===== src/rtl/mem_arb_pkg.sv =====
// rtl/mem_arb_pkg.sv - shared types and helpers for the memory access arbiter
//
// Contents:
//   arb_state_e     FSM encoding (IDLE / ACCESS / RESP)
//   PORT_IF/PORT_LS requester indices (instruction fetch / load-store)
//   is_misaligned   word access whose byte address is not word aligned
// No ports (package).

package mem_arb_pkg;

    typedef enum logic [1:0] {
        ST_IDLE   = 2'd0,
        ST_ACCESS = 2'd1,
        ST_RESP   = 2'd2
    } arb_state_e;

    localparam logic PORT_IF = 1'b0;
    localparam logic PORT_LS = 1'b1;

    function automatic logic is_misaligned(input logic is_byte, input logic [1:0] addr_lsb);
        return !is_byte && (addr_lsb != 2'b00);
    endfunction

endpackage


===== src/rtl/mem_arb_grant.sv =====
// rtl/mem_arb_grant.sv - combinational winner select between the two requesters
//
// Build option: MEM_ARB_RR_EN selects round-robin on ties; otherwise the
// load/store port (1) always beats instruction fetch (0).
// Ports:
//   req_i     in  2  eligible requests
//   rr_ptr_i  in  1  last granted port (MEM_ARB_RR_EN builds only)
//   any_o     out 1  at least one eligible request
//   winner_o  out 1  selected port index

module mem_arb_grant
    import mem_arb_pkg::*;
(
    input  logic [1:0] req_i,
`ifdef MEM_ARB_RR_EN
    input  logic       rr_ptr_i,
`endif
    output logic       any_o,
    output logic       winner_o
);

    always_comb begin
        any_o = |req_i;
`ifdef MEM_ARB_RR_EN
        // rr_ptr_i is the port granted last, so the other one wins a tie.
        if (&req_i) begin
            winner_o = ~rr_ptr_i;
        end else begin
            winner_o = req_i[PORT_LS] ? PORT_LS : PORT_IF;
        end
`else
        winner_o = req_i[PORT_LS] ? PORT_LS : PORT_IF;
`endif
    end

endmodule


===== src/rtl/mem_access_arbiter.sv =====
// rtl/mem_access_arbiter.sv - shares one memory between instruction fetch and load/store
//
// Build option: MEM_ARB_RR_EN (round-robin tie break, see mem_arb_grant).
// Ports:
//   clock, reset                    clock and synchronous active-high reset
//   req_valid/req_write/req_byte    per-port request, store flag, byte flag (2 bits)
//   req_addr0/1, req_wdata0/1       per-port byte address and store data
//   ack                             one-cycle completion pulse per port
//   resp_err                        misaligned word access, valid with ack
//   resp_rdata                      load data, valid with ack, held otherwise
//   mem_read/mem_write/mem_byte     memory strobes and byte-operation select
//   mem_address/mem_wdata           memory address and store data
//   mem_rdata                       memory read data

module mem_access_arbiter
    import mem_arb_pkg::*;
#(
    parameter int unsigned ADDR_W   = 18,
    parameter int unsigned DATA_W   = 32,
    parameter int unsigned HOLD_CYC = 2
) (
    input  logic              clock,
    input  logic              reset,
    input  logic [1:0]        req_valid,
    input  logic [1:0]        req_write,
    input  logic [1:0]        req_byte,
    input  logic [ADDR_W-1:0] req_addr0,
    input  logic [ADDR_W-1:0] req_addr1,
    input  logic [DATA_W-1:0] req_wdata0,
    input  logic [DATA_W-1:0] req_wdata1,
    output logic [1:0]        ack,
    output logic              resp_err,
    output logic [DATA_W-1:0] resp_rdata,
    output logic              mem_read,
    output logic              mem_write,
    output logic              mem_byte,
    output logic [ADDR_W-1:0] mem_address,
    output logic [DATA_W-1:0] mem_wdata,
    input  logic [DATA_W-1:0] mem_rdata
);

    localparam int unsigned      CNT_W    = (HOLD_CYC > 1) ? $clog2(HOLD_CYC) : 1;
    localparam logic [CNT_W-1:0] CNT_LAST = CNT_W'(HOLD_CYC - 1);

    arb_state_e        state_q, state_d;
    logic [CNT_W-1:0]  cnt_q, cnt_d;
    logic              winner_q, winner_d;
    logic              err_q, err_d;
    logic [1:0]        ack_q, ack_d;
    logic              resp_err_q, resp_err_d;
    logic [DATA_W-1:0] rdata_q, rdata_d;
    logic              rd_q, rd_d;
    logic              wr_q, wr_d;
    logic              byte_q, byte_d;
    logic [ADDR_W-1:0] addr_q, addr_d;
    logic [DATA_W-1:0] wdata_q, wdata_d;
`ifdef MEM_ARB_RR_EN
    logic              rr_ptr_q, rr_ptr_d;
`endif

    logic              grant_any;
    logic              grant_winner;
    logic [1:0]        req_elig;
    logic              sel_write;
    logic              sel_byte;
    logic [ADDR_W-1:0] sel_addr;
    logic [DATA_W-1:0] sel_wdata;

    // A port is still allowed to hold req_valid during its own ack cycle;
    // masking it there keeps one completed request from being granted twice.
    assign req_elig  = req_valid & ~ack_q;

    assign sel_write = grant_winner ? req_write[1] : req_write[0];
    assign sel_byte  = grant_winner ? req_byte[1]  : req_byte[0];
    assign sel_addr  = grant_winner ? req_addr1    : req_addr0;
    assign sel_wdata = grant_winner ? req_wdata1   : req_wdata0;

    mem_arb_grant u_grant (
        .req_i    (req_elig),
`ifdef MEM_ARB_RR_EN
        .rr_ptr_i (rr_ptr_q),
`endif
        .any_o    (grant_any),
        .winner_o (grant_winner)
    );

    always_comb begin
        state_d    = state_q;
        cnt_d      = cnt_q;
        winner_d   = winner_q;
        err_d      = err_q;
        ack_d      = 2'b00;
        resp_err_d = 1'b0;
        rdata_d    = rdata_q;
        rd_d       = rd_q;
        wr_d       = wr_q;
        byte_d     = byte_q;
        addr_d     = addr_q;
        wdata_d    = wdata_q;
`ifdef MEM_ARB_RR_EN
        rr_ptr_d   = rr_ptr_q;
`endif
        unique case (state_q)
            ST_IDLE: begin
                if (grant_any) begin
                    winner_d = grant_winner;
`ifdef MEM_ARB_RR_EN
                    rr_ptr_d = grant_winner;
`endif
                    if (is_misaligned(sel_byte, sel_addr[1:0])) begin
                        // Rejected without touching the memory.
                        err_d   = 1'b1;
                        state_d = ST_RESP;
                    end else begin
                        err_d   = 1'b0;
                        rd_d    = ~sel_write;
                        wr_d    = sel_write;
                        byte_d  = sel_byte;
                        addr_d  = sel_addr;
                        wdata_d = sel_wdata;
                        cnt_d   = '0;
                        state_d = ST_ACCESS;
                    end
                end
            end
            ST_ACCESS: begin
                if (cnt_q == CNT_LAST) begin
                    if (rd_q) begin
                        rdata_d = mem_rdata;
                    end
                    rd_d    = 1'b0;
                    wr_d    = 1'b0;
                    byte_d  = 1'b0;
                    state_d = ST_RESP;
                end else begin
                    cnt_d = cnt_q + CNT_W'(1);
                end
            end
            ST_RESP: begin
                ack_d[winner_q] = 1'b1;
                resp_err_d      = err_q;
                state_d         = ST_IDLE;
            end
            default: state_d = ST_IDLE;
        endcase
    end

    always_ff @(posedge clock) begin
        if (reset) begin
            state_q    <= ST_IDLE;
            cnt_q      <= '0;
            winner_q   <= 1'b0;
            err_q      <= 1'b0;
            ack_q      <= 2'b00;
            resp_err_q <= 1'b0;
            rdata_q    <= '0;
            rd_q       <= 1'b0;
            wr_q       <= 1'b0;
            byte_q     <= 1'b0;
            addr_q     <= '0;
            wdata_q    <= '0;
`ifdef MEM_ARB_RR_EN
            rr_ptr_q   <= 1'b0;
`endif
        end else begin
            state_q    <= state_d;
            cnt_q      <= cnt_d;
            winner_q   <= winner_d;
            err_q      <= err_d;
            ack_q      <= ack_d;
            resp_err_q <= resp_err_d;
            rdata_q    <= rdata_d;
            rd_q       <= rd_d;
            wr_q       <= wr_d;
            byte_q     <= byte_d;
            addr_q     <= addr_d;
            wdata_q    <= wdata_d;
`ifdef MEM_ARB_RR_EN
            rr_ptr_q   <= rr_ptr_d;
`endif
        end
    end

    assign ack         = ack_q;
    assign resp_err    = resp_err_q;
    assign resp_rdata  = rdata_q;
    assign mem_read    = rd_q;
    assign mem_write   = wr_q;
    assign mem_byte    = byte_q;
    assign mem_address = addr_q;
    assign mem_wdata   = wdata_q;

endmodule


===== config.mk =====
export PLATFORM = ihp-sg13g2
export DESIGN_NAME = mem_access_arbiter
export DESIGN_NICKNAME = d
export VERILOG_FILES = /design/src/rtl/mem_arb_pkg.sv /design/src/rtl/mem_arb_grant.sv /design/src/rtl/mem_access_arbiter.sv
export SDC_FILE = /design/constraint.sdc
export NUM_CORES = 1
export LEC_CHECK = 0
export ABC_AREA = 0
export BUFFER_PORTS_ARGS = -buffer_cell sg13g2_buf_2
export CAP_MARGIN = 10
export CORE_ASPECT_RATIO = 1.25
export CORE_MARGIN = 25
export CORE_UTILIZATION = 35
export CTS_CLUSTER_DIAMETER = 50
export DETAILED_ROUTE_END_ITERATION = 16
export GPL_ROUTABILITY_DRIVEN = 1
export PLACE_DENSITY = 0.59
export SLEW_MARGIN = 0
export SYNTH_ARGS = -nofsm -noshare
export SYNTH_HDL_FRONTEND = slang
export SYNTH_SLANG_ARGS = --single-unit

===== constraint.sdc =====
create_clock -name clock -period 1.7 [get_ports clock]
set_input_delay 0.51 -clock clock [delete_from_list [all_inputs] [get_ports clock]]
set_output_delay 0.51 -clock clock [all_outputs]
set_load 0.02 [all_outputs]

==> results.md, run 1 <==
* Status: complete, but fails checks
* Failing checks: max-fanout violations
* Resized Gates After CTS at 0
* Num rows at 46
* Initial DRC Count at 212
* WL per Instance at 26.5 µm
* Hold Path Class: reg2reg
* Synth top area cells: dfrbpq_1 (51%), nand2_1 (14%), mux2_1 (11%)
* Finished Layout Cells at 894
* WP data arrival at 1.51 ns
* Bufs on Longest Clock Path at 2
* Final nets at 1033
* # DRC at 0
* Die Area at 44000 µm²
* Setup Fix Bufs, Post-CTS at 0
* Most frequent cells in the layout: buf_2 (238), nand2_1 (166), dfrbpq_1 (93), tiehi (93), a21oi_1 (85)
* RSZ-0062 raised after global routing: false
* Placed Area at 11600 µm²
* Post-synthesis sequential area ratio at 0.512
* Wire length of the first global-routing pass at 34.5 mm
* Tmin final at 1.33 ns
* Max Cap Violations at 0
* PwrDens at 486 nW/µm²
* Share of the synthesized area in the top cell type at 0.512
* Half-perimeter wire length after placement at 20.3 mm
* Sink Count at 93
* Setup TNS at 0 ns
* Crit path max fanout at 8
* GP Congestion at 0.600
* Initial Util at 0.360
* Core Util, Final at 0.501
* Worst-path clk slew at 0.03 ns
* # fillers at 1472
* Relative slew slack at 0.853
* Static Leak at 839 nW
* Largest area contributor in the netlist: dfrbpq_1
* Core Region at 24700 µm²
* Skew final at 0.00646 ns
* Port Buf Inserts at 227
* Antenna cell count at 0
* Ports at 228
* Peak supply drop at 7.90 mV
* Req. time, crit path at 1.88 ns
* Final WL at 23.7 mm
* Area grow syn2layout at 39.1%
* CTS tree: done
* CTS root buffer: buf_8
* Vias in the first global route at 4785
* Fin. Hold Viols at 0
* Least-Margin Pin Slew at 0.368 ns
* Metal3 wire length at 11.1 mm
* Hold slack at 0.270 ns
* Synthesized instance count at 532
* Final setup margin at 0.368 ns
* Overflow after GRT at 0
* Vias/cell at 4.94
* Initial antenna violation count at 0
* Tapcells at 0
* Seq cells post-synth at 93
* Synth Warn # at 1
* Setup crit end kind: flip-flop
* Fmax achieved at 0.750 GHz
* Max-fanout violation count at 1
* Ratio of cells with drive above 1 in the final layout at 0.293
* Post-route cell area at 12400 µm²
* Die height at 228 µm
* Final Max Slew Viols at 0
* Most common cell after layout, fill and taps aside: buf_2
* Total power at 6.02 mW
* Metal2 Wirelength at 12.4 mm
* Num CTS Buffers at 17
* Place WS at 0.0802 ns
* Final Cycle Share at 0.784
* Final setup violation count at 0
* Drt pass-1 iters at 5
* Vias at 4414
* CTS H-tree lvls at 4
* Library cells used by synthesis at 23
* Crit start category: input port
* Tot GR Track Use at 0.0713
* Hold_buf cts at 0
* Worst-Skew Late Latency at 0.29 ns
* Placed Instances at 874
* Metal4 WL post-DR at 186 µm
* Largest net degree at the start of global routing at 17
* Post-synth design cell area at 8890 µm²
* Die Span X at 193 µm
* DRT antenna net count at 0
* Setup CP Type: in2reg
* Mean Syn Cell Area at 16.7 µm²
worst max-delay path: stages:
cell     delay [ns]
buf_2          0.06
nor2b_2        0.13
buf_1          0.18
buf_2          0.17
buf_1          0.18
nand2_1        0.09
a21oi_1        0.08
mux2_1         0.11
final cells by class:
cell class,instances,area [µm²],share of cell area
clock buffers,17,749,0.0606
clock inverters,3,16.3,0.00132
flip-flops and latches,93,4560,0.368
repair buffers,293,2600,0.210
multi-input cells,390,3750,0.303
inverters,5,27.2,0.00220
tie cells,93,675,0.0545
cells in the mapped netlist (all sizes together):
master	instances
or3	1
a22oi	1
and2	5
a21oi	85
inv	5
nand2b	4
buf	43
dfrbpq	93
tiehi	1
nand2	166
and3	2
nor2b	56
nor3	6
nand3	1
nor2	5
o21ai	3
mux2	55
layer usage:
metal / up-vias / GRT usage / share of wire
Metal2: 1918 / 0.172 / 0.52
Metal3: 52 / 0.118 / 0.47
Metal1: 2439 / - / -
Metal5: - / 0 / 0.00084
Metal4: 5 / 0 / 0.0079
final timing paths:
check | startpoint | to | slack (ns) | cells past startpoint
setup reg to reg | state_q[0] | resp_rdata[23] | 0.40 | 6
hold / removal | winner_q | ack[0] | 0.27 | 1
setup / recovery | req_valid[1] | mem_wdata[1] | 0.37 | 8
hold reg to reg | winner_q | ack[0] | 0.27 | 1
where the power goes:
group	internal (mW)	switching, mW
clock	1.41	0.663
sequential	3.14	0.0477
combinational	0.390	0.363
total	4.95	1.07
registers in the layout, indices dropped and copies added (netlist names):
signal,cells
mem_wdata,32
resp_rdata,32
mem_address,18
ack,2
state_q,2
cnt_q,1
err_q,1
mem_byte,1
mem_read,1
mem_write,1
resp_err,1
winner_q,1
cell families (layout without fill, tap and decap cells):
logic type,Yosys count,after routing,synth area share
and+or+nand+nor,246,246,0.219
DFF,93,93,0.512
AOI/OAI and AO/OA,89,89,0.0910
buffers and inverters,48,318,0.0649
muxes,55,55,0.112
other,1,93,0.000816
No activity file was read; power rests on OpenSTA's default activity.
==> inputs of run 2 (changes only) <==
==> constraint.sdc (replaced) <==
create_clock -name clock -period 1.3 [get_ports clock]
set_input_delay 0.39 -clock clock [delete_from_list [all_inputs] [get_ports clock]]
set_output_delay 0.39 -clock clock [all_outputs]
set_load 0.02 [all_outputs]
==> results.md, run 2 (same netlist as run 1, synthesis figures left out) <==
* Core Region at 24700 µm² (unchanged)
* Num CTS Buffers at 17 (unchanged)
* CTS root buffer: buf_8 (unchanged)
* Initial Util at 0.360 (unchanged)
* Skew final at 0.00493 ns (was 0.00646 ns)
* Cell Chain, Critical Path: nor2b_2 > and3_1 > buf_1 > nand2_1 > a21oi_1 (was buf_2 > nor2b_2 > buf_1 > buf_2 > buf_1 > nand2_1 > a21oi_1 > mux2_1)
* Tot GR Track Use at 0.0720 (was 0.0713)
* GR Layer Usage Metal2 at 0.180 (was 0.172)
* Worst r2r src: state_q[0] (unchanged)
* Final Cycle Share at 0.917
* Area grow syn2layout at 42.6% (was 39.1%)
* Vias/cell at 4.93 (was 4.94)
* R2r setup slk at 0.11 ns (was 0.40 ns)
* WP data arrival at 1.36 ns (was 1.51 ns)
* Sink Count at 93 (unchanged)
* Hold path cells at 1 (unchanged)
* Drt pass-1 iters at 4 (was 5)
* Vias at 4480 (was 4414)
* Reg2Reg Depth at 5 (was 6)
* Hold Path Class: reg2reg (unchanged)
* Total power at 7.93 mW (was 6.02 mW)
* Final setup margin at 0.107 ns (was 0.368 ns)
* Port Buf Inserts at 227 (unchanged)
* Sequential Power Share at 0.526 (was 0.530)
* Setup TNS at 0 ns (unchanged)
* Crit start category: flip-flop (was input port)
* Failing checks: max-fanout violations (unchanged)
* Initial antenna violation count at 0 (unchanged)
* Final Max Slew Viols at 0 (unchanged)
* WL per Instance at 26.0 µm (was 26.5 µm)
* # DRC at 0 (unchanged)
* Half-perimeter wire length after placement at 20.3 mm (about the same)
* Endpoint, Worst Hold: ack[0] (unchanged)
* Crit path max fanout at 8 (unchanged)
* Tmin final at 1.19 ns
* Req. time, crit path at 1.47 ns (was 1.88 ns)
* Vias in the first global route at 4838 (was 4785)
* Least-Margin Pin Slew at 0.204 ns (was 0.368 ns)
* Hold_buf cts at 0 (unchanged)
* Bufs on Longest Clock Path at 2 (unchanged)
* Tapcells at 0 (unchanged)
* Overflow after GRT at 0 (unchanged)
* Metal4 WL post-DR at 195 µm (was 186 µm)
* Ports at 228 (unchanged)
* Static Leak at 830 nW (was 839 nW)
* Worst-Skew Late Latency at 0.29 ns (about the same)
* CTS tree: done (unchanged)
* GRT Max-Usage Layer: Metal2 (unchanged)
* Setup Fix Bufs, Post-CTS at 0 (unchanged)
* Final nets at 1047 (was 1033)
* Worst-path clk slew at 0.03 ns (about the same)
* Metal4 Use GR at 0 (unchanged)
* Final setup violation count at 0 (unchanged)
* Largest net degree at the start of global routing at 17 (unchanged)
* Final WL at 23.6 mm (was 23.7 mm)
* Die Area at 44000 µm² (unchanged)
* Critical Path Slowest Stage Cell: and3_1 (was buf_1)
* Most frequent cells in the layout: buf_2 (243), nand2_1 (166), dfrbpq_1 (93), tiehi (93), a21oi_1 (85) (was buf_2 (238), nand2_1 (166), dfrbpq_1 (93), tiehi (93), a21oi_1 (85))
* Fmax achieved at 0.839 GHz
* Setup CP Type: reg2reg (was in2reg)
* Status: complete, but fails checks (unchanged)
* HP Start: winner_q (unchanged)
* Grt Metal3 use at 0.114 (was 0.118)
* Relative slew slack at 0.919 (was 0.853)
* Antenna cell count at 0 (unchanged)
* Pint at 6.54 mW (was 4.95 mW)
* Peak supply drop at 12.0 mV (was 7.90 mV)
* Fin. Hold Viols at 0 (unchanged)
* PwrDens at 625 nW/µm² (was 486 nW/µm²)
* Buf/Inv on CP at 1 (was 4)
* Post-route cell area at 12700 µm² (was 12400 µm²)
* Place WS at -0.128 ns (was 0.0802 ns)
* Die height at 228 µm (unchanged)
* GP Congestion at 0.593 (was 0.600)
* Delay-heaviest family, CP: simple AND/OR/NAND/NOR gates (was buffers and inverters)
* CTS H-tree lvls at 4 (unchanged)
* Num rows at 46 (unchanged)
* RSZ-0062 raised after global routing: false (unchanged)
* Ratio of cells with drive above 1 in the final layout at 0.309 (was 0.293)
* Metal3 wire length at 10.6 mm (was 11.1 mm)
* Setup crit end kind: flip-flop (unchanged)
* Most common cell after layout, fill and taps aside: buf_2 (unchanged)
* DRT antenna net count at 0 (unchanged)
* Max-fanout violation count at 1 (unchanged)
* Wire length of the first global-routing pass at 34.8 mm (was 34.5 mm)
* Initial DRC Count at 202 (was 212)
* Metal2 Wirelength at 12.8 mm (was 12.4 mm)
* Clock power share at 0.339 (was 0.345)
* Die Span X at 193 µm (unchanged)
* Sw Share at 0.175 (was 0.178)
* Reg-to-Reg End: resp_rdata[3] (was resp_rdata[23])
* Placed Area at 11900 µm² (was 11600 µm²)
* Resized Gates After CTS at 0 (unchanged)
* Combinational share of power at 0.134 (was 0.125)
* CP max stage delay at 0.28 ns (was 0.18 ns)
* Max Cap Violations at 0 (unchanged)
* Net Sw Power at 1.39 mW (was 1.07 mW)
run 2: changes by cell type in the layout (fill, tap and decap cells not counted), sizes merged:
cell / previous run / this run
buf: 310 / 324
run 2: how the worst max path moves through the flow:
| stage | start | to | cells after the start |
|---|---|---|---|
| 2_1_floorplan | req_valid[1] | mem_byte | 8 |
| 3_3_place_gp | req_valid[1] | mem_wdata[27] | 7 |
| 3_5_place_dp | req_valid[1] | mem_wdata[27] | 7 |
| 4_1_cts | state_q[0] | resp_rdata[22] | 5 |
| 5_1_grt | state_q[0] | resp_rdata[3] | 5 |
| 6_report | state_q[0] | resp_rdata[3] | 5 |
run 2: worst register-to-register path: cells and delay by family (launching register included):
family | cells | stage delay [ns]
DFF | 1 | 0.22
buffers and inverters | 1 | 0.22
and+or+nand+nor | 3 | 0.57
AOI/OAI and AO/OA | 1 | 0.07
run 2: cell type report:
cell class	count	area, µm²
inverters	5	27.2
repair buffers	307	2900
multi-input cells	390	3760
clock buffers	17	749
tie cells	93	675
fillers	1456	12000
clock inverters	3	16.3
flip-flops and latches	93	4560
run 2: power groups by stage:
stage                     Clock (mW)  Combinational (mW)  Sequential (mW)
after global placement             0                1.06             4.20
after CTS                       2.75                1.07             4.18
after global routing            2.87                1.16             4.19
after floorplan                    0               0.596             4.28
final                           2.69                1.06             4.17
after detailed placement           0                1.07             4.21
run 2: through the flow:
step / std cells / util / hold slack (ns)
after floorplan: 624 / - / 0.238
after global placement: 888 / 0.482 / 0.250
after detailed placement: 888 / 0.482 / 0.252
after CTS: 908 / 0.513 / 0.245
after global routing: 908 / 0.514 / 0.243
final: 908 / 0.514 / 0.259
run 2: per-layer routing:
metal	part of all wire	up-vias
Metal1	-	2463
Metal4	0.0082	2
Metal5	0	-
Metal2	0.54	1969
Metal3	0.45	46
==> inputs of run 3 (changes only) <==
==> constraint.sdc (replaced) <==
create_clock -name clock -period 1.35 [get_ports clock]
set_input_delay 0.405 -clock clock [delete_from_list [all_inputs] [get_ports clock]]
set_output_delay 0.405 -clock clock [all_outputs]
set_load 0.02 [all_outputs]
==> results.md, run 3 (same netlist as run 1, synthesis figures left out) <==
* CTS H-tree lvls at 4 (unchanged)
* Core Util, Final at 0.512 (was 0.514)
* Skew final at 0.00597 ns (was 0.00493 ns)
* Most common cell after layout, fill and taps aside: buf_2 (unchanged)
* Setup CP Type: reg2reg (unchanged)
* Bufs on Longest Clock Path at 2 (unchanged)
* Wire length of the first global-routing pass at 34.7 mm (was 34.8 mm)
* Total power at 7.68 mW (was 7.93 mW)
* GRT Max-Usage Layer: Metal2 (unchanged)
* # DRC at 0 (unchanged)
* Initial antenna violation count at 0 (unchanged)
* Setup crit end kind: flip-flop (unchanged)
* Drt pass-1 iters at 4 (unchanged)
* Placed Instances at 888 (unchanged)
* Setup Fix Bufs, Post-CTS at 0 (unchanged)
* Hold slack at 0.270 ns (was 0.259 ns)
* Place WS at -0.105 ns (was -0.128 ns)
* Final nets at 1047 (unchanged)
* Overflow after GRT at 0 (unchanged)
* Tot GR Track Use at 0.0717 (was 0.0720)
* Ports at 228 (unchanged)
* Static Leak at 827 nW (was 830 nW)
* Antenna cell count at 0 (unchanged)
* CTS root buffer: buf_8 (unchanged)
* PwrDens at 607 nW/µm² (was 625 nW/µm²)
* Crit path from: ack[1] (was state_q[0])
* Post-route cell area at 12700 µm² (about the same)
* Final Max Slew Viols at 0 (unchanged)
* Core Region at 24700 µm² (unchanged)
* Vias at 4507 (was 4480)
* Crit path max fanout at 8 (unchanged)
* GP Congestion at 0.600 (was 0.593)
* GR Layer Usage Metal2 at 0.174 (was 0.180)
* Initial Util at 0.360 (unchanged)
* Grt Metal3 use at 0.118 (was 0.114)
* Ratio of cells with drive above 1 in the final layout at 0.300 (was 0.309)
* WP data arrival at 1.40 ns (was 1.36 ns)
* Area grow syn2layout at 42.3% (was 42.6%)
* Placed Area at 11900 µm² (about the same)
* Final setup violation count at 0 (unchanged)
* Final Cycle Share at 0.902 (was 0.917)
* Die height at 228 µm (unchanged)
* Worst-Skew Late Latency at 0.30 ns (was 0.29 ns)
* Initial DRC Count at 244 (was 202)
* R2r setup slk at 0.13 ns (was 0.11 ns)
* Least-Margin Pin Slew at 0.200 ns (was 0.204 ns)
* Failing checks: max-fanout violations (unchanged)
* WL per Instance at 26.1 µm (was 26.0 µm)
* Metal4 Use GR at 0 (unchanged)
* Hold Path Class: reg2reg (unchanged)
* Sink Count at 93 (unchanged)
* Vias/cell at 4.96 (was 4.93)
* DRT antenna net count at 0 (unchanged)
* Vias in the first global route at 4849 (was 4838)
* Worst-path clk slew at 0.03 ns (about the same)
* CTS tree: done (unchanged)
* Most frequent cells in the layout: buf_2 (238), nand2_1 (166), dfrbpq_1 (93), tiehi (93), a21oi_1 (85) (was buf_2 (243), nand2_1 (166), dfrbpq_1 (93), tiehi (93), a21oi_1 (85))
* Tmin final at 1.22 ns (was 1.19 ns)
* Port Buf Inserts at 227 (unchanged)
* RSZ-0062 raised after global routing: false (unchanged)
* Worst r2r src: ack[1] (was state_q[0])
* Crit start category: flip-flop (unchanged)
* Final setup margin at 0.133 ns (was 0.107 ns)
* Fmax achieved at 0.822 GHz (was 0.839 GHz)
* Half-perimeter wire length after placement at 20.2 mm (was 20.3 mm)
* Die Area at 44000 µm² (unchanged)
* Largest net degree at the start of global routing at 17 (unchanged)
* Fin. Hold Viols at 0 (unchanged)
* HP Start: winner_q (unchanged)
* Num rows at 46 (unchanged)
* Status: complete, but fails checks (unchanged)
* Tapcells at 0 (unchanged)
* Setup TNS at 0 ns (unchanged)
* Max Cap Violations at 0 (unchanged)
* Die Span X at 193 µm (unchanged)
* Req. time, crit path at 1.53 ns (was 1.47 ns)
* Finished Layout Cells at 908 (unchanged)
* Final WL at 23.7 mm (was 23.6 mm)
* Peak supply drop at 6.85 mV (was 12.0 mV)
* Relative slew slack at 0.920 (was 0.919)
* Max-fanout violation count at 1 (unchanged)
* Num CTS Buffers at 17 (unchanged)
-- run 3: per-layer routing --
layer / routed length [µm] / share of wire / vias to the layer above
Metal1: - / - / 2468
Metal2: 12400 / 0.52 / 1986
Metal3: 11100 / 0.47 / 53
Metal4: 229 / 0.0096 / 0
Metal5: 0 / 0 / -
-- run 3: worst paths after layout --
kind	cells after the start	to
setup / recovery	6	mem_address[2]
hold reg to reg	1	ack[0]
hold / removal	1	ack[0]
setup reg to reg	6	mem_address[2]
-- run 3: final cells by class --
type,instances,area (µm²)
multi-input combinational,390,3750
clock buffer,17,749
sequential,93,4560
clock inverter,3,16.3
inverter,5,27.2
fill,1450,12100
timing repair buffer,307,2880
tie,93,675
-- run 3: worst max-delay path, cell delays in order, from the launching register on --
cell and delay (ns):
dfrbpq_1 0.20, nand2b_1 0.18, nor3_2 0.13, or3_1 0.18, buf_4 0.16, buf_8 0.10
mux2_1 0.16
-- run 3: power breakdown --
| part | internal (mW) | total, mW | switching [mW] |
|---|---|---|---|
| clock | 1.78 | 2.63 | 0.848 |
| sequential | 3.96 | 4.02 | 0.0584 |
| combinational | 0.560 | 1.03 | 0.471 |
-- run 3: timing repair --
| item | CTS | global route |
|---|---|---|
| gates resized for setup | 0 | 1 |
| setup endpoints to repair | 0 | 1 |
| endpoints found under the hold margin | 0 | 0 |
| hold buffers | 0 | 0 |
